### src/rtl/stopwatch_pkg.sv
// Shared definitions for the stopwatch control block.
//   sw_state_t   : FSM state encoding as seen on the state output
//                  (0 IDLE, 1 RUN, 2 PAUSE, 3 DONE)
//   DIR_UP/DOWN  : dswitch / sw_dir polarity
//   bcd_is_zero  : true when all four counter digits read zero
package stopwatch_pkg;

    typedef enum logic [1:0] {
        ST_IDLE  = 2'd0,
        ST_RUN   = 2'd1,
        ST_PAUSE = 2'd2,
        ST_DONE  = 2'd3
    } sw_state_t;

    localparam logic DIR_UP   = 1'b1;
    localparam logic DIR_DOWN = 1'b0;

    function automatic logic bcd_is_zero(
        input logic [3:0] d_min,
        input logic [3:0] d_sec_msd,
        input logic [3:0] d_sec_lsd,
        input logic [3:0] d_tenths
    );
        return (d_min | d_sec_msd | d_sec_lsd | d_tenths) == 4'd0;
    endfunction

endpackage

### src/rtl/btn_debounce.sv
// Synchroniser plus debouncer for one raw, asynchronous input.
// The raw level goes through a two-flop synchroniser; the synchronised
// value is accepted as the new debounced level once it has differed from
// the current level for DEBOUNCE_CYCLES consecutive clocks.
// Ports:
//   clk    in   system clock
//   rst_n  in   asynchronous active-low reset
//   raw    in   raw input
//   level  out  debounced level (RESET_VAL after reset)
//   rise   out  one-clock pulse when the debounced level goes 0 -> 1
module btn_debounce #(
    parameter int   DEBOUNCE_CYCLES = 500_000,
    parameter logic RESET_VAL       = 1'b0
) (
    input  logic clk,
    input  logic rst_n,
    input  logic raw,
    output logic level,
    output logic rise
);

    localparam int CNT_W = (DEBOUNCE_CYCLES > 1) ? $clog2(DEBOUNCE_CYCLES) : 1;
    localparam logic [CNT_W-1:0] CNT_LAST = CNT_W'(DEBOUNCE_CYCLES - 1);

    logic             meta_reg;
    logic             sync_reg;
    logic [CNT_W-1:0] cnt_reg;
    logic             level_reg;
    logic             rise_reg;

    always_ff @(posedge clk or negedge rst_n) begin
        if (!rst_n) begin
            meta_reg  <= RESET_VAL;
            sync_reg  <= RESET_VAL;
            cnt_reg   <= '0;
            level_reg <= RESET_VAL;
            rise_reg  <= 1'b0;
        end else begin
            meta_reg <= raw;
            sync_reg <= meta_reg;
            rise_reg <= 1'b0;
            if (sync_reg == level_reg) begin
                // Any bounce back to the accepted level restarts the wait.
                cnt_reg <= '0;
            end else if (cnt_reg == CNT_LAST) begin
                cnt_reg   <= '0;
                level_reg <= sync_reg;
                rise_reg  <= sync_reg;
            end else begin
                cnt_reg <= cnt_reg + 1'b1;
            end
        end
    end

    assign level = level_reg;
    assign rise  = rise_reg;

endmodule

### src/rtl/stopwatch_ctrl.sv
// Control stage for the min/sec/tenths BCD counter chain.
// Divides clk into the 50% duty tick that clocks the chain, debounces the
// start/stop and clear buttons and the direction switch, and runs the
// IDLE/RUN/PAUSE/DONE FSM that drives the chain's enable, clr and dswitch.
// The chain's digits are read back so that a countdown stops at 0:00:0.
//
// All control outputs change only at the update point (UP): the clock in
// which tick falls. They are therefore stable at every tick rising edge.
//
// Optional feature: define STOPWATCH_ALARM_EN to build the alarm counter
// (alarm held high for ALARM_TICKS tick periods after entering DONE).
// Without it, alarm is tied low and ALARM_TICKS does not exist.
//
// Ports:
//   clk, rst_n                   clock, asynchronous active-low reset
//   btn_ss, btn_clr, sw_dir      raw buttons / direction switch (1 = up)
//   min, sec_msd, sec_lsd, tenths  BCD digits read back from the chain
//   tick                         divided clock to the chain
//   enable, clr, dswitch         chain control
//   state                        FSM state (0 IDLE, 1 RUN, 2 PAUSE, 3 DONE)
//   alarm                        countdown-complete indicator
module stopwatch_ctrl
    import stopwatch_pkg::*;
#(
    parameter int CLK_HZ          = 50_000_000,
    parameter int TICK_HZ         = 10,
    parameter int DEBOUNCE_CYCLES = 500_000
`ifdef STOPWATCH_ALARM_EN
    ,
    parameter int ALARM_TICKS     = 30
`endif
) (
    input  logic       clk,
    input  logic       rst_n,
    input  logic       btn_ss,
    input  logic       btn_clr,
    input  logic       sw_dir,
    input  logic [3:0] min,
    input  logic [3:0] sec_msd,
    input  logic [3:0] sec_lsd,
    input  logic [3:0] tenths,
    output logic       tick,
    output logic       enable,
    output logic       clr,
    output logic       dswitch,
    output logic [1:0] state,
    output logic       alarm
);

    // ------------------------------------------------------------------
    // Tick divider: toggles tick every HALF clocks.
    // ------------------------------------------------------------------
    localparam int HALF  = CLK_HZ / (2 * TICK_HZ);
    localparam int DIV_W = (HALF > 1) ? $clog2(HALF) : 1;
    localparam logic [DIV_W-1:0] DIV_LAST = DIV_W'(HALF - 1);

    logic [DIV_W-1:0] div_cnt_reg;
    logic             tick_reg;
    logic             up;

    // Terminal count while tick is high is the 1 -> 0 transition.
    assign up = (div_cnt_reg == DIV_LAST) && tick_reg;

    always_ff @(posedge clk or negedge rst_n) begin
        if (!rst_n) begin
            div_cnt_reg <= '0;
            tick_reg    <= 1'b0;
        end else if (div_cnt_reg == DIV_LAST) begin
            div_cnt_reg <= '0;
            tick_reg    <= ~tick_reg;
        end else begin
            div_cnt_reg <= div_cnt_reg + 1'b1;
        end
    end

    // ------------------------------------------------------------------
    // Input conditioning. Bit 0 = start/stop, 1 = clear, 2 = direction.
    // The direction switch resets to "up" to match dswitch.
    // ------------------------------------------------------------------
    localparam logic [2:0] DB_RESET = {DIR_UP, 1'b0, 1'b0};

    logic [2:0] raw_in;
    logic [2:0] db_level;
    logic [2:0] db_rise;

    assign raw_in = {sw_dir, btn_clr, btn_ss};

    generate
        for (genvar gi = 0; gi < 3; gi++) begin : g_db
            btn_debounce #(
                .DEBOUNCE_CYCLES (DEBOUNCE_CYCLES),
                .RESET_VAL       (DB_RESET[gi])
            ) u_db (
                .clk   (clk),
                .rst_n (rst_n),
                .raw   (raw_in[gi]),
                .level (db_level[gi]),
                .rise  (db_rise[gi])
            );
        end
    endgenerate

    // Buttons only matter on their press edge, the switch only by level.
    logic db_unused;
    assign db_unused = ^{db_level[1:0], db_rise[2]};

    logic dir_db;
    assign dir_db = db_level[2];

    // ------------------------------------------------------------------
    // Pending button events: any number of presses between two UPs
    // collapse into one event. A press landing exactly on the UP is
    // included in that UP rather than lost.
    // ------------------------------------------------------------------
    logic ss_pend_reg;
    logic clr_pend_reg;
    logic ss_event;
    logic clr_event;

    assign ss_event  = ss_pend_reg  | db_rise[0];
    assign clr_event = clr_pend_reg | db_rise[1];

    always_ff @(posedge clk or negedge rst_n) begin
        if (!rst_n) begin
            ss_pend_reg  <= 1'b0;
            clr_pend_reg <= 1'b0;
        end else if (up) begin
            ss_pend_reg  <= 1'b0;
            clr_pend_reg <= 1'b0;
        end else begin
            ss_pend_reg  <= ss_event;
            clr_pend_reg <= clr_event;
        end
    end

    // ------------------------------------------------------------------
    // FSM, evaluated only at UPs. Priority: clear > zero check > start/stop.
    // ------------------------------------------------------------------
    sw_state_t state_reg;
    logic      enable_reg;
    logic      clr_reg;
    logic      dswitch_reg;
    logic      zero;
    logic      done_entry;

    assign zero = bcd_is_zero(min, sec_msd, sec_lsd, tenths);
    assign done_entry = up && !clr_event && (state_reg == ST_RUN) &&
                        (dswitch_reg == DIR_DOWN) && zero;

    always_ff @(posedge clk or negedge rst_n) begin
        if (!rst_n) begin
            state_reg   <= ST_IDLE;
            enable_reg  <= 1'b0;
            clr_reg     <= 1'b0;
            dswitch_reg <= DIR_UP;
        end else if (up) begin
            // Direction may only change while the chain is not counting.
            if ((state_reg == ST_IDLE) || (state_reg == ST_PAUSE)) begin
                dswitch_reg <= dir_db;
            end
            if (clr_event) begin
                state_reg  <= ST_IDLE;
                clr_reg    <= 1'b1;
                enable_reg <= 1'b0;
            end else begin
                clr_reg <= 1'b0;
                case (state_reg)
                    ST_IDLE, ST_PAUSE: begin
                        // Refuse to start a countdown that is already at zero,
                        // otherwise the first tick would wrap to 9:59:9.
                        if (ss_event && !((dir_db == DIR_DOWN) && zero)) begin
                            state_reg  <= ST_RUN;
                            enable_reg <= 1'b1;
                        end
                    end
                    ST_RUN: begin
                        if (done_entry) begin
                            state_reg  <= ST_DONE;
                            enable_reg <= 1'b0;
                        end else if (ss_event) begin
                            state_reg  <= ST_PAUSE;
                            enable_reg <= 1'b0;
                        end
                    end
                    ST_DONE: begin
                        enable_reg <= 1'b0;
                    end
                    default: begin
                        state_reg  <= ST_IDLE;
                        enable_reg <= 1'b0;
                    end
                endcase
            end
        end
    end

    // ------------------------------------------------------------------
    // Alarm
    // ------------------------------------------------------------------
`ifdef STOPWATCH_ALARM_EN
    localparam int ALM_W = (ALARM_TICKS > 1) ? $clog2(ALARM_TICKS) : 1;
    localparam logic [ALM_W-1:0] ALM_LAST = ALM_W'(ALARM_TICKS - 1);

    logic [ALM_W-1:0] alarm_cnt_reg;
    logic             alarm_reg;

    // The entry UP counts as the first of ALARM_TICKS periods.
    always_ff @(posedge clk or negedge rst_n) begin
        if (!rst_n) begin
            alarm_cnt_reg <= '0;
            alarm_reg     <= 1'b0;
        end else if (up) begin
            if (clr_event) begin
                alarm_reg     <= 1'b0;
                alarm_cnt_reg <= '0;
            end else if (done_entry) begin
                alarm_reg     <= 1'b1;
                alarm_cnt_reg <= ALM_LAST;
            end else if (alarm_reg) begin
                if (alarm_cnt_reg == '0) begin
                    alarm_reg <= 1'b0;
                end else begin
                    alarm_cnt_reg <= alarm_cnt_reg - 1'b1;
                end
            end
        end
    end

    assign alarm = alarm_reg;
`else
    assign alarm = 1'b0;
`endif

    assign tick    = tick_reg;
    assign enable  = enable_reg;
    assign clr     = clr_reg;
    assign dswitch = dswitch_reg;
    assign state   = state_reg;

endmodule
### config.mk
export PLATFORM = ihp-sg13g2
export DESIGN_NAME = stopwatch_ctrl
export DESIGN_NICKNAME = d
export VERILOG_FILES = /design/src/rtl/stopwatch_pkg.sv /design/src/rtl/btn_debounce.sv /design/src/rtl/stopwatch_ctrl.sv
export SDC_FILE = /design/constraint.sdc
export NUM_CORES = 1
export LEC_CHECK = 0
export ABC_AREA = 1
export ABC_CLOCK_PERIOD_IN_PS = 3300
export BUFFER_PORTS_ARGS = -buffer_cell sg13g2_buf_1
export CAP_MARGIN = 10
export CORE_ASPECT_RATIO = 2
export CORE_MARGIN = 20
export CORE_UTILIZATION = 25
export CTS_BUF_LIST = sg13g2_buf_2 sg13g2_buf_4 sg13g2_buf_8
export CTS_CLUSTER_SIZE = 6
export DETAILED_ROUTE_END_ITERATION = 6
export PLACE_DENSITY = 0.47
export SYNTH_ARGS = -nofsm -noshare
export SYNTH_HDL_FRONTEND = slang
export SYNTH_SLANG_ARGS = --single-unit
### constraint.sdc
create_clock -name clk -period 3.3 [get_ports clk]
set_clock_uncertainty 0.1 [all_clocks]
set_input_delay 0.66 -clock clk [delete_from_list [all_inputs] [get_ports clk]]
set_output_delay 0.66 -clock clk [all_outputs]
set_load 0.005 [all_outputs]
### ihp-sg13g2_excerpts/config.mk
# From ihp-sg13g2/config.mk (excerpt)
# The design's config.mk overrides what is set with ?=.
export DONT_USE_CELLS += \
sg13g2_lgcp_1 \
sg13g2_sighold \
sg13g2_slgcp_1 \
sg13g2_dfrbp_2
export CORE_MARGIN ?= 17.5
export PLACE_DENSITY ?= 0.65
export MIN_ROUTING_LAYER    ?= Metal2
export MAX_ROUTING_LAYER    ?= Metal5
### ihp-sg13g2_excerpts/tech.lef
# From ihp-sg13g2/lef/sg13g2_tech.lef (excerpt)
LAYER Metal1
  TYPE ROUTING ;
  DIRECTION HORIZONTAL ;
  PITCH 0.42 ;
  WIDTH 0.16 ;
END Metal1
LAYER Metal2
  TYPE ROUTING ;
  DIRECTION VERTICAL ;
  PITCH 0.48 ;
  WIDTH 0.20 ;
END Metal2
LAYER Metal3
  TYPE ROUTING ;
  DIRECTION HORIZONTAL ;
  PITCH 0.42 ;
  WIDTH 0.20 ;
END Metal3
LAYER Metal4
  TYPE ROUTING ;
  DIRECTION VERTICAL ;
  PITCH 0.48 ;
  WIDTH 0.20 ;
END Metal4
LAYER Metal5
  TYPE ROUTING ;
  DIRECTION HORIZONTAL ;
  PITCH 0.42 ;
  WIDTH 0.20 ;
END Metal5
# From ihp-sg13g2/lef/sg13g2_stdcell.lef (excerpt)
SITE CoreSite
  CLASS CORE ;
  SIZE 0.48 BY 3.78 ;
END CoreSite
### ihp-sg13g2_excerpts/setRC.tcl
# From ihp-sg13g2/setRC.tcl (excerpt)
# Resistance in kohm and capacitance in pF, per um of wire. Final timing uses extracted values instead.
set_layer_rc -layer Metal2 -resistance 2.53519E-03 -capacitance 1.69121E-04
set_layer_rc -layer Metal3 -resistance 1.54329E-03 -capacitance 1.82832E-04
set_layer_rc -layer Metal4 -resistance 6.31424E-04 -capacitance 1.66454E-04
set_layer_rc -layer Metal5 -resistance 6.84051E-04 -capacitance 8.57431E-05
set_wire_rc -signal -resistance 2.07259E-03 -capacitance 1.73072E-04
set_wire_rc -clock -resistance 2.48603E-03 -capacitance 1.44812E-04
### ihp-sg13g2_excerpts/cells.lib
/* Parts of the Liberty data used for synthesis and timing (excerpt, values as in the source). It
   holds, for a selection of cell families, the type with the most total area after synthesis of run
   1. It also covers part of the worst setup path after layout of run 1. Delay tables are given for
   some arcs of that path. Everything else is left out. */
/* ihp-sg13g2/lib/sg13g2_stdcell_typ_1p20V_25C.lib */
library (sg13g2_stdcell_typ_1p20V_25C) {
  delay_model : table_lookup;
  capacitive_load_unit (1,pf);
  leakage_power_unit : "1pW";
  time_unit : "1ns";
  voltage_unit : "1V";
  nom_temperature : 25;
  nom_voltage : 1.2;
  operating_conditions (sg13g2_stdcell_typ_1p20V_25C) {
    process : 1;
    temperature : 25;
    voltage : 1.2;
  }
  lu_table_template (TIMING_DELAY_7x7ds1) {
    variable_1 : input_net_transition;
    variable_2 : total_output_net_capacitance;
  }
  cell (sg13g2_dfrbpq_1) {
    area : 48.9888;
    cell_leakage_power : 510.516;
    pin (Q) {
      direction : "output";
      function : "IQ";
      timing () {
        related_pin : "CLK";
        timing_sense : non_unate;
        timing_type : rising_edge;
        cell_rise (TIMING_DELAY_7x7ds1) {
          index_1 ("0.0186, 0.0966, 0.174, 0.3294, 0.6408, 1.263, 2.5074");
          index_2 ("0.001, 0.0234, 0.039, 0.0648, 0.108, 0.18, 0.3");
          values ( \
            "0.156312, 0.221556, 0.264872, 0.336742, 0.456284, 0.655461, 0.98727", \
            "0.193883, 0.259702, 0.303134, 0.374646, 0.494267, 0.693571, 1.02603", \
            "0.219552, 0.28525, 0.328671, 0.400172, 0.519756, 0.718981, 1.05283", \
            "0.258003, 0.323679, 0.367198, 0.438686, 0.558207, 0.75734, 1.0894", \
            "0.313349, 0.378983, 0.422406, 0.494019, 0.613563, 0.812697, 1.14462", \
            "0.389671, 0.455303, 0.498808, 0.570266, 0.689911, 0.889149, 1.22102", \
            "0.492522, 0.55849, 0.601935, 0.673454, 0.793027, 0.992345, 1.32417" \
          );
        }
      }
    }
    pin (CLK) {
      direction : "input";
      capacitance : 0.00276968;
      rise_capacitance : 0.00296935;
      fall_capacitance : 0.00253673;
    }
    pin (D) {
      direction : "input";
      capacitance : 0.00141962;
      rise_capacitance : 0.00140953;
      fall_capacitance : 0.00142972;
    }
    pin (RESET_B) {
      direction : "input";
      capacitance : 0.00508666;
      rise_capacitance : 0.00509659;
      fall_capacitance : 0.00507838;
    }
    ff (IQ,IQN) {
      clear : "RESET_B'";
      clocked_on : "CLK";
      next_state : "D";
    }
  }
  cell (sg13g2_inv_1) {
    area : 5.4432;
    cell_leakage_power : 63.0032;
    pin (Y) {
      direction : "output";
      function : "!(A)";
    }
    pin (A) {
      direction : "input";
      capacitance : 0.00286745;
      rise_capacitance : 0.0029192;
      fall_capacitance : 0.00281571;
    }
  }
  cell (sg13g2_nand2_2) {
    area : 10.8864;
    pin (Y) {
      direction : "output";
      function : "!(A*B)";
      timing () {
        related_pin : "B";
        timing_sense : negative_unate;
        timing_type : combinational;
        cell_fall (TIMING_DELAY_7x7ds1) {
          index_1 ("0.0186, 0.0966, 0.174, 0.3294, 0.6408, 1.263, 2.5074");
          index_2 ("0.001, 0.0468, 0.078, 0.1296, 0.216, 0.36, 0.6");
          values ( \
            "0.0335398, 0.133185, 0.199677, 0.309473, 0.493418, 0.799786, 1.31017", \
            "0.0573555, 0.170153, 0.237361, 0.347459, 0.53152, 0.838136, 1.34871", \
            "0.0707263, 0.201703, 0.271956, 0.383336, 0.567648, 0.874229, 1.38559", \
            "0.0874377, 0.253501, 0.332187, 0.450887, 0.638709, 0.946017, 1.45676", \
            "0.109149, 0.33448, 0.431088, 0.567201, 0.771483, 1.08904, 1.60204", \
            "0.141235, 0.454795, 0.580609, 0.752435, 0.993675, 1.34648, 1.8855", \
            "0.190172, 0.620193, 0.797667, 1.02807, 1.33693, 1.76615, 2.37824" \
          );
        }
      }
    }
    pin (A) {
      direction : "input";
      capacitance : 0.00559162;
      rise_capacitance : 0.00568422;
      fall_capacitance : 0.00549903;
    }
    pin (B) {
      direction : "input";
      capacitance : 0.00571313;
      rise_capacitance : 0.00595231;
      fall_capacitance : 0.00547395;
    }
  }
  cell (sg13g2_nor2_1) {
    area : 7.2576;
    cell_leakage_power : 82.9235;
    pin (Y) {
      direction : "output";
      function : "!(A+B)";
    }
    pin (A) {
      direction : "input";
      capacitance : 0.00304068;
      rise_capacitance : 0.00301218;
      fall_capacitance : 0.00306918;
    }
    pin (B) {
      direction : "input";
      capacitance : 0.00291906;
      rise_capacitance : 0.00299277;
      fall_capacitance : 0.00284534;
    }
  }
  cell (sg13g2_nor2b_2) {
    area : 12.7008;
    pin (Y) {
      direction : "output";
      function : "!(A+!B_N)";
      timing () {
        related_pin : "B_N";
        timing_sense : positive_unate;
        timing_type : combinational;
        cell_rise (TIMING_DELAY_7x7ds1) {
          index_1 ("0.0186, 0.0966, 0.174, 0.3294, 0.6408, 1.263, 2.5074");
          index_2 ("0.001, 0.0468, 0.078, 0.1296, 0.216, 0.36, 0.6");
          values ( \
            "0.0785573, 0.213982, 0.30378, 0.452294, 0.700361, 1.11411, 1.80351", \
            "0.116584, 0.252127, 0.34221, 0.490906, 0.739416, 1.15316, 1.84362", \
            "0.14183, 0.278166, 0.368214, 0.51686, 0.765546, 1.17908, 1.86885", \
            "0.178896, 0.316831, 0.406917, 0.555457, 0.803968, 1.21797, 1.90772", \
            "0.230183, 0.372619, 0.462722, 0.611102, 0.859727, 1.27363, 1.96328", \
            "0.299348, 0.451771, 0.541562, 0.690273, 0.938432, 1.35275, 2.04218", \
            "0.39223, 0.563752, 0.653312, 0.801278, 1.05065, 1.46385, 2.15312" \
          );
        }
      }
    }
    pin (A) {
      direction : "input";
      capacitance : 0.00567165;
      rise_capacitance : 0.00582798;
      fall_capacitance : 0.00551533;
    }
    pin (B_N) {
      direction : "input";
      capacitance : 0.00268047;
      rise_capacitance : 0.00272502;
      fall_capacitance : 0.00263592;
    }
  }
}
# Word level (Yosys, flattened, before mapping)
# Index checks and enable logic that the tools add are counted.
[op_classes]
addsub = 4
n_mul = 0
div = 0
n_lt_le_gt_ge = 0
eq_ne = 12
n_shift = 0
n_mux = 24
bitwise_logic = 11
reduce_logical = 20
[op_table]
columns = ["operator", "count"]
rows = [
  ["$mux 19", 6],
  ["$add 19x1->19 const B", 3],
  ["$eq 19x19->1 const B", 3],
  ["$add 22x1->22 const B", 1],
  ["$eq 22x22->1 const B", 1],
  ["$mux 22", 1],
  ["$or 4x4->4", 3],
  ["$mux 1", 11],
  ["$mux 2", 4],
  ["$reduce_and 2->1", 4],
  ["$logic_and 1x1->1", 7],
  ["$not 1->1", 6],
  ["$eq 2x2->1 const B", 2],
  ["$logic_not 4->1", 1],
  ["$ne 4x4->1 const B", 1],
  ["$pmux 2 s2", 1],
  ["$reduce_and 4->1", 1],
  ["$eq 1x1->1", 3],
  ["$ne 3x3->1 const B", 1],
  ["$pmux 1 s3", 1],
  ["$reduce_and 3->1", 1],
  ["$reduce_bool 3->1", 1],
  ["$eq 2x1->1 const B", 1],
  ["$logic_not 1->1", 2],
  ["other kinds (4)", 5],
]
[totals]
ff_bits = 98
latch_bits = 0
ramBits = 0
romBits = 0
inputBits = 21
output_inout_bits = 7
memories = 0

# Logic depth before layout (Yosys ltp)
# Gate-level depths: netlist of run 1.
[logic_depth]
ltp_word = 10
ltp_mapped = 18

# Cells and area by module
# Synthesis of run 1 repeated with hierarchy kept, for this count alone.
[unflattened]
cells_unflattened = 488
hier_area_um2 = 8155.7
[by_module_without_submodules]
columns = ["module", "n_inst", "cells_each", "area_per_inst_um2", "seq_area_each_um2"]
rows = [
  ["btn_debounce at g_db[0].u_db ...", 2, 109, 1839.8, 1126.7],
  ["stopwatch_ctrl", 1, 156, 2605.5, 1469.7],
  ["btn_debounce at g_db[2].u_db", 1, 114, 1870.6, 1126.7],
]

# Worst setup path before layout of run 1
# Ideal clock, no wire load.
[synth_path]
kind = "register -> register"
startpoint = "register div_cnt_reg[0]"
endpoint = "register div_cnt_reg[21]"
setup_ps = 119
t_arrival_ps = 1534
setup_slack_ps = 1547
stages_incl_launch_ff = 12
cell_sequence = "dfrbpq_1 nand2_2 nor3_2 nand4_1 nor3_2 nand4_1 nor3_2 nand3_1 nor3_2 nand2_1 nand2_1 nor2b_2"
[synth_via]
elab_chain_cells = 2
word_cells_on_any_way = 3
classes_between = "add/sub (1); eq/ne (1); mux (1)"
[synth_lines]
columns = ["element", "line_no", "rtl"]
rows = [
  ["from (decl)", "stopwatch_ctrl.sv:57", "logic [DIV_W-1:0] div_cnt_reg;"],
  ["from (signal assigned)", "stopwatch_ctrl.sv:72", "div_cnt_reg <= div_cnt_reg + 1'b1;"],
  ["$add 22x1->22 / $eq 22x22->1 (equally long branches)", "stopwatch_ctrl.sv:72, stopwatch_ctrl.sv:68", ""],
  ["$mux 22 *", "stopwatch_ctrl.sv:68", "end else if (div_cnt_reg == DIV_LAST) begin"],
]
# Mark *: on every way between the ends. The rest lies on a longest branch, timed or not.
# A chain may end at the register's enable or synchronous reset.

# Final worst setup path of run 1
# Ends and elaborated chain as after synthesis.

# Cells and area after synthesis of run 1, for the excerpt's cell types
[synth_cell_usage]
columns = ["lib_cell", "count", "area_um2"]
rows = [
  ["dfrbpq_1", 98, 4800.9],
  ["nor2_1", 89, 645.9],
  ["inv_1", 68, 370.1],
  ["nor2b_2", 10, 127.0],
  ["nand2_2", 3, 32.7],
  ["types not in the excerpt (22)", 210, 2032.1],
  ["total", 478, 8008.8],
]

# Slew, load and delay along the final worst setup path of run 1
# Extracted parasitics: loads include the wires, and delays are computed at the effective capacitance, not at the whole load.
[layout_launch]
kind = "register -> register"
launch_clock_arrival_ns = 0.2338
[layout_path_arcs]
columns = ["lib_cell", "arc", "edges", "input_wire_delay_ns", "input_slew_ns", "fanout", "load_cap_pF", "cell_delay_ns"]
rows = [
  ["dfrbpq_1", "CLK to Q", "rise to rise", 0.0000, 0.0352, 3, 0.0162, 0.2086],
  ["nand2_2", "B to Y", "rise to fall", 0.0001, 0.0739, 3, 0.0164, 0.0870],
  ["nor3_2", "C to Y", "fall to rise", 0.0002, 0.0655, 4, 0.0176, 0.1367],
  ["nand4_1", "A to Y", "rise to fall", 0.0001, 0.1443, 4, 0.0169, 0.2335],
  ["nor3_2", "C to Y", "fall to rise", 0.0002, 0.2230, 4, 0.0164, 0.1714],
  ["nand4_1", "A to Y", "rise to fall", 0.0002, 0.1572, 2, 0.0112, 0.1878],
  ["nor3_2", "C to Y", "fall to rise", 0.0002, 0.1672, 4, 0.0190, 0.1723],
  ["nand3_1", "A to Y", "rise to fall", 0.0002, 0.1643, 5, 0.0188, 0.2137],
  ["nor3_2", "C to Y", "fall to rise", 0.0002, 0.1910, 4, 0.0197, 0.1813],
  ["nand2_1", "A to Y", "rise to fall", 0.0002, 0.1713, 1, 0.0038, 0.0822],
  ["nand2_1", "A to Y", "fall to rise", 0.0000, 0.0594, 1, 0.0050, 0.0471],
  ["nor2b_2", "B_N to Y", "rise to rise", 0.0000, 0.0372, 1, 0.0024, 0.0918],
]
[layout_capture]
t_arrival_ns = 2.0488
t_required_ns = 3.3141
setup_slack_ns = 1.2653

==> impl_metrics.env, run 1 <==
export IMPL_status="finished with violations"
export IMPL_violations="fanout limit"
export IMPL_grt_start_max_net_pins=17
export IMPL_yosysWarningCount=1
export IMPL_gp_congestion=0.537
export IMPL_postRouteAntennaNets=0
export IMPL_p_clk_share_pct=29.7
export IMPL_die_x_um=167
export IMPL_grt_ovfl_total=0
export IMPL_p_sw_uw=340
export IMPL_clkTransAtPathRegs_ps=40
export IMPL_cts_tree="built"
export IMPL_required_ps=3310
export IMPL_row_count=66
export IMPL_drt_wl_total_mm=12.0
export IMPL_crit_fanout=5
export IMPL_cpPeakStageDelay_ps=230
export IMPL_area_growth_pct=9.67
export IMPL_path_cells="nand2_2 > nor3_2 > nand4_1 > nor3_2 > nand4_1 > nor3_2 > nand3_1 > nor3_2 > nand2_1 > nand2_1 > nor2b_2"
export IMPL_crit_buf_inv=0
export IMPL_drv_fanout=1
export IMPL_synth_cells=478
export IMPL_synthMuxAreaShare_pct=0.227
export IMPL_yosys_area_share_simple_pct=30.8
export IMPL_post_synth_num_cell_types=27
export IMPL_largest_reg_flops=57
export IMPL_clk_latency_ps=230
export IMPL_syn_avg_cell_area_um2=16.8
export IMPL_hold_class="reg2reg"
export IMPL_fin_tns_setup_ps=0
export IMPL_crit_path_end_kind="flip-flop"
export IMPL_clock_path_buffers=2
export IMPL_crit_type="reg2reg"
export IMPL_slew_headroom_pct=90.1
export IMPL_grt_util_metal4_pct=0
export IMPL_tightest_slew_ps=248
export IMPL_synth_area_leaders="dfrbpq_1 60%, nor2_1 8.1%, nor3_1 6.9%"
export IMPL_hold_viol=0
export IMPL_hpwl_mm=9.22
export IMPL_fmax_mhz=491
export IMPL_die_h_um=293
export IMPL_dp_slack_ps=1280
export IMPL_numCtsBuffers=17
export IMPL_synth_xor_area_share_pct=2.36
export IMPL_core_um2=31500
export IMPL_p_leak_nw=1450
export IMPL_first_pass_iters=4
export IMPL_synth_comb_area_leader="simple AND/OR/NAND/NOR gates"
export IMPL_synth_compound_area_share_pct=1.59
export IMPL_cts_setup_buffers=0
export IMPL_intPower_mw=2.00
export IMPL_syn_num_nets=499
export IMPL_gr_usage_metal3_pct=5.07
export IMPL_grt_usage_pct=3.56
export IMPL_fin_crit_sh_pct=61.7
export IMPL_cts_max_level=4
export IMPL_peakVddDrop_mv=2.91
export IMPL_antenna_found_initial=0
export IMPL_use_metal2_pct=9.77
export IMPL_grt_busiest_layer="Metal2"
export IMPL_finalNonFillerCells=550
export IMPL_place_inst=519
export IMPL_grt_pass1_wl_mm=19.9
export IMPL_critPathLaunchType="flip-flop"
export IMPL_syn_area_um2=8010
export IMPL_yosys_area_top_type="dfrbpq_1"
export IMPL_diodes=0
export IMPL_ys_seq_area_share_pct=59.9
export IMPL_critPathArrivalTime_ps=2050
export IMPL_drive_gt1_share_pct=7.82
export IMPL_die_area_um2=48800
export IMPL_rsz0062_at_grt="false"
export IMPL_yosysTopAreaCellShare_pct=59.9
export IMPL_cts_root_buffer="buf_8"
export IMPL_drt_iter0_markers=113
export IMPL_p_comb_share_pct=1.7
export IMPL_holdBufCountCts=0
export IMPL_swShare_pct=14.5
export IMPL_cp_slowest_cell="nand4_1"
export IMPL_vias_per_cell=5.82
export IMPL_min_period_ps=2030
export IMPL_cts_resized=0
export IMPL_drcViolationCount=0
export IMPL_ys_ff_latch=98
export IMPL_critical_path_top_delay_family="simple AND/OR/NAND/NOR gates"
export IMPL_fillerInstances=2139
export IMPL_power_density_nw_per_um2=267
export IMPL_start_util_pct=25.4
export IMPL_taps=0
export IMPL_power_frac_seq_pct=68.5
export IMPL_wl_per_cell_um=21.8
export IMPL_finalSetupViolCount=0
export IMPL_setup_ws_ps=1270
export IMPL_clock_sinks=98
export IMPL_drv_slew=0
export IMPL_numPortBuffers=26
export IMPL_via_count=3201
export IMPL_crit_top_cell="nor3_2"
export IMPL_cap_violations=0
export IMPL_layout_nets=559
export IMPL_grt_pass1_vias=3319
export IMPL_io_pins=28
area by class of cell:
| class | count | area (um^2) | area share (%) |
|---|---|---|---|
| Clock inverter | 14 | 76.2 | 0.868 |
| Timing Repair Buffer | 45 | 327 | 3.72 |
| Clock buffer | 17 | 401 | 4.57 |
| Multi-Input combinational cell | 307 | 2800 | 31.9 |
| Sequential cell | 98 | 4800 | 54.7 |
| Tie cell | 1 | 7.26 | 0.0826 |
| Inverter | 68 | 370 | 4.21 |
Yosys cell counts:
cell type  count
nor4_1        13
nor3_1        61
or4_1          1
nor4_2         2
nor2b_2       10
nand3b_1       1
nand3_1       13
nand2_2        3
dfrbpq_1      98
mux2_1         1
inv_1         68
nand2_1       50
nand4_1        9
o21ai_1        3
and4_1         1
and3_1         1
nor3_2         8
buf_1          4
nand2b_1       3
nor2_2         3
nor2_1        89
a21oi_1       11
xnor2_1        4
tielo          1
nor2b_1        9
and2_1         2
xor2_1         9
power by group through the flow:
stage	combinational, mW	sequential (mW)	clock (mW)
after detailed placement	0.0415	1.62	0
after global placement	0.0403	1.62	0
final	0.0400	1.61	0.698
after floorplan	0.0121	1.62	0
after CTS	0.0417	1.61	0.718
after global routing	0.0462	1.61	0.764
cells in the final DEF (no fill, tap or decap), types with 4 or more instances in the layout:
master,count
inv_1,82
buf_1,45
buf_8,17
nor4_1,13
nor2b_1,9
dfrbpq_1,98
nand2_1,50
nor2_1,89
nor2b_2,10
nand3_1,13
nand4_1,9
nor3_2,8
nor3_1,61
xor2_1,9
xnor2_1,4
a21oi_1,11
stage by stage:
step / util [%] / power (mW) / instance area [um^2] / hold slack, ps
2_1_floorplan: - / 1.64 / 8010 / 83.6
3_3_place_gp: 26.4 / 1.66 / 8310 / 83.8
3_5_place_dp: 26.4 / 1.67 / 8310 / 84.2
4_1_cts: 27.9 / 2.37 / 8780 / 91.8
5_1_grt: 27.9 / 2.42 / 8780 / 92.4
6_report: 27.9 / 2.35 / 8780 / 92.4
logic make-up (layout without fill, tap and decap cells):
logic type,after synthesis,in the layout
AOI/OAI and AO/OA,14,14
xor gates and xnor gates,13,13
buffers and inverters,72,144
DFF,98,98
muxes,1,1
other,1,1
and+or+nand+nor,279,279
metal layers:
layer,routed length [um],vias to the layer above
Metal3,4840,12
Metal2,7130,1426
Metal5,0,-
Metal1,-,1763
Metal4,43,0
worst paths after layout:
path / startpoint / slack, ps / cells after the start / endpoint
max: div_cnt_reg[0]$_DFF_PN0_ / 1270 / 11 / div_cnt_reg[21]$_DFF_PN0_
min: g_db[1].u_db.meta_reg$_DFF_PN0_ / 90 / 0 / g_db[1].u_db.sync_reg$_DFF_PN0_
max reg2reg: div_cnt_reg[0]$_DFF_PN0_ / 1270 / 11 / div_cnt_reg[21]$_DFF_PN0_
min reg2reg: g_db[1].u_db.meta_reg$_DFF_PN0_ / 90 / 0 / g_db[1].u_db.sync_reg$_DFF_PN0_
max in group asynchronous: rst_n / 1670 / 4 / div_cnt_reg[16]$_DFF_PN0_
min in group asynchronous: rst_n / 660 / 1 / div_cnt_reg[19]$_DFF_PN0_
worst reg2reg max path: cells and delay by family, from the launching register on:
kind	cells	stage delay (ps)
flops	1	210
simple gates	11	1600
(Power assumes the default switching activity.)
==> run 2: changes to the inputs <==
--- a/config.mk
+++ b/config.mk
@@ -6,7 +6,7 @@
 export NUM_CORES = 1
 export LEC_CHECK = 0
 export ABC_AREA = 1
-export ABC_CLOCK_PERIOD_IN_PS = 3300
+export ABC_CLOCK_PERIOD_IN_PS = 1700
 export BUFFER_PORTS_ARGS = -buffer_cell sg13g2_buf_1
 export CAP_MARGIN = 10
 export CORE_ASPECT_RATIO = 2
@@ -15,7 +15,7 @@
 export CTS_BUF_LIST = sg13g2_buf_2 sg13g2_buf_4 sg13g2_buf_8
 export CTS_CLUSTER_SIZE = 6
 export DETAILED_ROUTE_END_ITERATION = 6
-export PLACE_DENSITY = 0.47
+export PLACE_DENSITY = 0.49
 export SYNTH_ARGS = -nofsm -noshare
 export SYNTH_HDL_FRONTEND = slang
 export SYNTH_SLANG_ARGS = --single-unit
==> constraint.sdc (replaced) <==
create_clock -name clk -period 1.7 [get_ports clk]
set_clock_uncertainty 0.1 [all_clocks]
set_input_delay 0.34 -clock clk [delete_from_list [all_inputs] [get_ports clk]]
set_output_delay 0.34 -clock clk [all_outputs]
set_load 0.005 [all_outputs]
==> run 2 against run 1 <==
  * The flow still finishes with violations (fanout limit)
  * First-iteration DRC count is 3.5% lower
  * Non-clock buffer count is 88 higher
  * Utilization is 2.9 points higher
  * Power is 95% higher
==> impl_metrics.env, run 2 (synthesized netlist as in run 1, its figures left out) <==
export IMPL_largest_reg_flops=57
export IMPL_finalNonFillerCells=638
export IMPL_row_count=66
export IMPL_drt_wl_total_mm=13.2
export IMPL_rsz0062_at_grt="true"
export IMPL_cts_tree="built"
export IMPL_vias_per_cell=5.46
export IMPL_clkTransAtPathRegs_ps=30
export IMPL_crit_path_end_kind="flip-flop"
export IMPL_drv_fanout=1
export IMPL_required_ps=1710
export IMPL_diodes=0
export IMPL_clock_sinks=98
export IMPL_critPathArrivalTime_ps=1700
export IMPL_finalSetupViolCount=0
export IMPL_hold_viol=0
export IMPL_die_area_um2=48800
export IMPL_final_common_cell="buf_1"
export IMPL_wl_per_cell_um=20.7
export IMPL_grt_pass1_vias=3415
export IMPL_cap_violations=0
export IMPL_peakVddDrop_mv=5.85
export IMPL_cp_slowest_cell="dfrbpq_2"
export IMPL_p_leak_nw=1390
export IMPL_power_total_mw=4.57
export IMPL_numCtsBuffers=17
export IMPL_dp_slack_ps=-52.3
export IMPL_place_inst=567
export IMPL_taps=0
export IMPL_start_util_pct=25.4
export IMPL_hold_class="in2reg"
export IMPL_drt_iter0_markers=109
export IMPL_cts_root_buffer="buf_8"
export IMPL_hpwl_mm=9.63
export IMPL_grt_start_max_net_pins=17
export IMPL_clk_latency_ps=230
export IMPL_fin_crit_sh_pct=99.4
export IMPL_first_pass_iters=4
export IMPL_slew_headroom_pct=89.0
export IMPL_layout_common_cells="115 x buf_1, 91 x dfrbpq_1, 84 x nor2_1"
export IMPL_drv_slew=0
export IMPL_r2r_slack_ps=9
export IMPL_grt_usage_pct=3.70
export IMPL_fmax_mhz=592
export IMPL_min_period_ps=1690
export IMPL_postRouteAntennaNets=0
export IMPL_setup_ws_ps=9.40
export IMPL_clock_path_buffers=2
export IMPL_cpPeakStageDelay_ps=190
export IMPL_critPathLaunchType="flip-flop"
export IMPL_numPortBuffers=26
export IMPL_antenna_found_initial=0
export IMPL_grt_ovfl_total=0
export IMPL_drive_gt1_share_pct=18.0
export IMPL_die_x_um=167
export IMPL_io_pins=28
export IMPL_fin_tns_setup_ps=0
export IMPL_power_density_nw_per_um2=471
export IMPL_tightest_slew_ps=277
export IMPL_status="finished with violations"
export IMPL_crit_top_cell="nand2_2"
export IMPL_area_growth_pct=21.1
export IMPL_path_cells="nand2_2 > inv_2 > nand2_2 > inv_2 > nand2_2 > nor3_2 > nand2_2 > nor3_2 > nand2_2 > nor3_2 > inv_2 > nor4_2 > nand2_2 > nor2b_2 > nor2_1 > nor2_1"
export IMPL_core_um2=31500
export IMPL_via_count=3485
export IMPL_cts_max_level=4
export IMPL_crit_type="reg2reg"
export IMPL_gp_congestion=0.519
export IMPL_die_h_um=293
export IMPL_grt_pass1_wl_mm=20.7
export IMPL_layout_nets=647
export IMPL_violations="fanout limit"
export IMPL_drcViolationCount=0
export IMPL_crit_fanout=3
## run 2: final timing paths
path / start / end / cells after the start
max in group asynchronous: rst_n / div_cnt_reg[7]$_DFF_PN0_ / 3
min in group asynchronous: rst_n / g_db[1].u_db.cnt_reg[4]$_DFF_PN0_ / 1
min reg2reg: g_db[0].u_db.meta_reg$_DFF_PN0_ / g_db[0].u_db.sync_reg$_DFF_PN0_ / 0
min: btn_clr / g_db[1].u_db.meta_reg$_DFF_PN0_ / 1
max: g_db[0].u_db.cnt_reg[1]$_DFF_PN0_ / g_db[0].u_db.cnt_reg[17]$_DFF_PN0_ / 16
max reg2reg: g_db[0].u_db.cnt_reg[1]$_DFF_PN0_ / g_db[0].u_db.cnt_reg[17]$_DFF_PN0_ / 16
## run 2: what timing repair did
action,in CTS,in global routing
endpoints found under the hold margin,0,0
setup endpoints to repair,9,27
gates resized for setup,7,50
hold buffers,0,0
setup buffers,16,28
pin swaps,5,22
## run 2: layout make-up
class,instances,area [um^2]
Clock buffer,17,401
Sequential cell,98,4810
Clock inverter,14,76.2
Fill cell,2142,21800
Timing Repair Buffer,133,1040
Inverter,68,383
Tie cell,1,7.26
Multi-Input combinational cell,307,2970
## run 2: routing by layer
metal / up-vias / routed length (um) / track usage [%]
Metal1: 1939 / - / -
Metal2: 1518 / 8250 / 10.6
Metal3: 28 / 4830 / 4.90
Metal4: 0 / 111 / 0
Metal5: - / 0 / 0
## run 2: power breakdown
part | total [mW] | switching, mW | internal (mW)
clock network | 1.35 | 0.590 | 0.754
logic | 0.0942 | 0.0595 | 0.0347
registers | 3.13 | 0.00753 | 3.12
total | 4.57 | 0.657 | 3.91
## run 2: stage by stage
stage	hold slack, ps	util [%]	area [um^2]
2_1_floorplan	83.6	-	8020
3_3_place_gp	86.6	27.7	8730
3_5_place_dp	84.8	27.7	8730
4_1_cts	68.2	29.7	9350
5_1_grt	58.6	30.8	9700
6_report	87.3	30.8	9700
## run 2: critical path: cells and delay by family, from the launching register on
family / cells / cell delay [ps]
DFF: 1 / 190
buffers and inverters: 3 / 130
and+or+nand+nor: 13 / 1160
==> run 3: changes to the inputs <==
--- a/config.mk
+++ b/config.mk
@@ -11,11 +11,11 @@
 export CAP_MARGIN = 10
 export CORE_ASPECT_RATIO = 2
 export CORE_MARGIN = 20
-export CORE_UTILIZATION = 25
+export CORE_UTILIZATION = 55
 export CTS_BUF_LIST = sg13g2_buf_2 sg13g2_buf_4 sg13g2_buf_8
 export CTS_CLUSTER_SIZE = 6
 export DETAILED_ROUTE_END_ITERATION = 6
-export PLACE_DENSITY = 0.49
+export PLACE_DENSITY = 0.86
 export SYNTH_ARGS = -nofsm -noshare
 export SYNTH_HDL_FRONTEND = slang
 export SYNTH_SLANG_ARGS = --single-unit
==> run 3 against run 2 <==
  * Utilization rose by 38 points
  * Critical path type unchanged
  * Worst setup slack worse by 28 ps
  * Sequential share of layout area is 0.075 points higher
  * Design area about the same
  * Fmax is 1.6% lower
  * Sequential power barely moved
  * The flow finishes with violations (fanout limit, setup timing)
  * Wire length up 1.3%
  * Worst hold slack gained 1.4 ps
  * First-iteration DRC count increased to 2.5 times the previous value
  * Combinational power decreased by 3.2%
  * Via count grew 5.4%
  * Non-clock buffer count decreased by 2
==> impl_metrics.env, run 3 (synthesized netlist as in run 1, its figures left out) <==
export IMPL_area_growth_pct=21.0
export IMPL_fin_crit_sh_pct=101
export IMPL_numCtsBuffers=17
export IMPL_diodes=0
export IMPL_tightest_slew_ps=239
export IMPL_p_sw_uw=627
export IMPL_via_count=3674
export IMPL_die_area_um2=26400
export IMPL_grt_start_max_net_pins=17
export IMPL_min_period_ps=1720
export IMPL_p_clk_share_pct=29.0
export IMPL_critPathLaunchType="flip-flop"
export IMPL_crit_top_cell="nand2_2"
export IMPL_cts_root_buffer="buf_8"
export IMPL_clock_path_buffers=2
export IMPL_finalSetupViolCount=3
export IMPL_drv_fanout=1
export IMPL_die_h_um=211
export IMPL_wl_metal2_mm=8.06
export IMPL_io_pins=28
export IMPL_cts_max_level=4
export IMPL_largest_reg_flops=57
export IMPL_start_util_pct=56.7
export IMPL_wl_per_cell_um=21.0
export IMPL_crit_type="reg2reg"
export IMPL_drt_wl_total_mm=13.4
export IMPL_drv_slew=0
export IMPL_setup_ws_ps=-18.7
export IMPL_hold_viol=0
export IMPL_first_pass_iters=4
export IMPL_cp_slowest_cell="dfrbpq_2"
export IMPL_fmax_mhz=582
export IMPL_row_count=44
export IMPL_power_frac_seq_pct=69.0
export IMPL_finalNonFillerCells=636
export IMPL_power_total_mw=4.53
export IMPL_grt_ovfl_total=0
export IMPL_crit_path_end_kind="flip-flop"
export IMPL_critical_path_top_delay_family="simple AND/OR/NAND/NOR gates"
export IMPL_grt_pass1_wl_mm=20.7
export IMPL_layout_common_cells="116 x buf_1, 89 x dfrbpq_1, 82 x nor2_1"
export IMPL_gp_congestion=0.580
export IMPL_antenna_found_initial=0
export IMPL_die_x_um=125
export IMPL_required_ps=1700
export IMPL_hold_class="in2reg"
export IMPL_taps=0
export IMPL_grt_usage_pct=6.89
export IMPL_p_comb_share_pct=2.0
export IMPL_wl_metal3_mm=4.50
export IMPL_drcViolationCount=0
export IMPL_layout_nets=645
export IMPL_postRouteAntennaNets=0
export IMPL_vias_per_cell=5.78
export IMPL_metal4_length_um=798
export IMPL_swShare_pct=13.8
export IMPL_cpPeakStageDelay_ps=200
export IMPL_hpwl_mm=9.46
export IMPL_crit_fanout=4
export IMPL_path_cells="nand2_2 > nor2b_2 > nand2_2 > nor2b_2 > nand2_2 > nor2b_2 > nand2_2 > nor2_2 > nand2_2 > nor2b_2 > nand2_2 > nor2b_2 > nand2_2 > nor2b_2 > buf_2 > and2_2 > nor2_2 > nor3_2"
export IMPL_core_um2=14100
export IMPL_drt_iter0_markers=277
export IMPL_crit_buf_inv=1
export IMPL_slew_headroom_pct=90.5
export IMPL_numPortBuffers=26
export IMPL_clk_latency_ps=230
export IMPL_grt_pass1_vias=3420
export IMPL_rsz0062_at_grt="true"
export IMPL_status="finished with violations"
export IMPL_place_inst=552
export IMPL_cts_tree="built"
export IMPL_violations="fanout limit, setup timing"
export IMPL_cap_violations=0
export IMPL_p_leak_nw=334
export IMPL_critPathArrivalTime_ps=1720
export IMPL_clock_sinks=98
export IMPL_peakVddDrop_mv=3.69
export IMPL_power_density_nw_per_um2=468
export IMPL_intPower_mw=3.90
export IMPL_holdBufCountCts=0
export IMPL_final_common_cell="buf_1"
export IMPL_clkTransAtPathRegs_ps=30
export IMPL_drive_gt1_share_pct=18.9
export IMPL_fin_tns_setup_ps=-35.6
==> run 3: cell type report <==
class	instances	area (um^2)
clock buffer	17	401
timing repair buffer	131	992
inverter	68	383
fill	648	4440
clock inverter	14	76.2
sequential	98	4820
tie	1	7.26
multi-input combinational	307	3010
==> run 3: worst paths after layout <==
| kind | from | end | slack [ps] | cells past startpoint |
|---|---|---|---|---|
| setup / recovery | g_db[1].u_db.cnt_reg[0]$_DFF_PN0_ | g_db[1].u_db.cnt_reg[17]$_DFF_PN0_ | -20 | 18 |
| hold / removal | btn_ss | g_db[0].u_db.meta_reg$_DFF_PN0_ | 90 | 1 |
| setup reg to reg | g_db[1].u_db.cnt_reg[0]$_DFF_PN0_ | g_db[1].u_db.cnt_reg[17]$_DFF_PN0_ | -20 | 18 |
| hold reg to reg | g_db[1].u_db.meta_reg$_DFF_PN0_ | g_db[1].u_db.sync_reg$_DFF_PN0_ | 90 | 0 |
| max in group asynchronous | rst_n | g_db[2].u_db.cnt_reg[1]$_DFF_PN0_ | 680 | 3 |
| min in group asynchronous | rst_n | g_db[0].u_db.cnt_reg[11]$_DFF_PN0_ | 350 | 1 |
==> run 3: metal layers <==
layer / track usage (%) / vias to the layer above / share of wire (%)
Metal5: 0 / - / 0
Metal4: 0 / 0 / 6.0
Metal3: 8.46 / 139 / 34
Metal2: 20.6 / 1595 / 60
Metal1: - / 1940 / -
==> run 3: timing repair <==
| action | CTS | global route |
|---|---|---|
| gates cloned | 0 | 0 |
| pin swaps | 4 | 16 |
| setup buffers | 16 | 39 |
| setup endpoints to repair | 11 | 26 |
| gates resized for setup | 11 | 56 |
==> run 3: per-stage QoR <==
| stage | cell area, um^2 | setup slack (ps) | util (%) | hold WS [ps] |
|---|---|---|---|---|
| after floorplan | 8020 | -52.6 | - | 83.6 |
| after global placement | 8580 | 28.6 | 60.7 | 84.7 |
| after detailed placement | 8580 | -68.3 | 60.7 | 88.3 |
| after CTS | 9210 | 0.736 | 65.2 | 72.5 |
| after global routing | 9690 | -142 | 68.6 | 54.2 |
| final | 9690 | -18.7 | 68.6 | 88.7 |
==> run 3: power groups by stage <==
stage	registers (mW)	clock network (mW)	logic [mW]
2_1_floorplan	3.15	0	0.0234
3_3_place_gp	3.15	0	0.0788
3_5_place_dp	3.15	0	0.0832
4_1_cts	3.12	1.33	0.0838
5_1_grt	3.13	1.42	0.102
6_report	3.13	1.31	0.0912
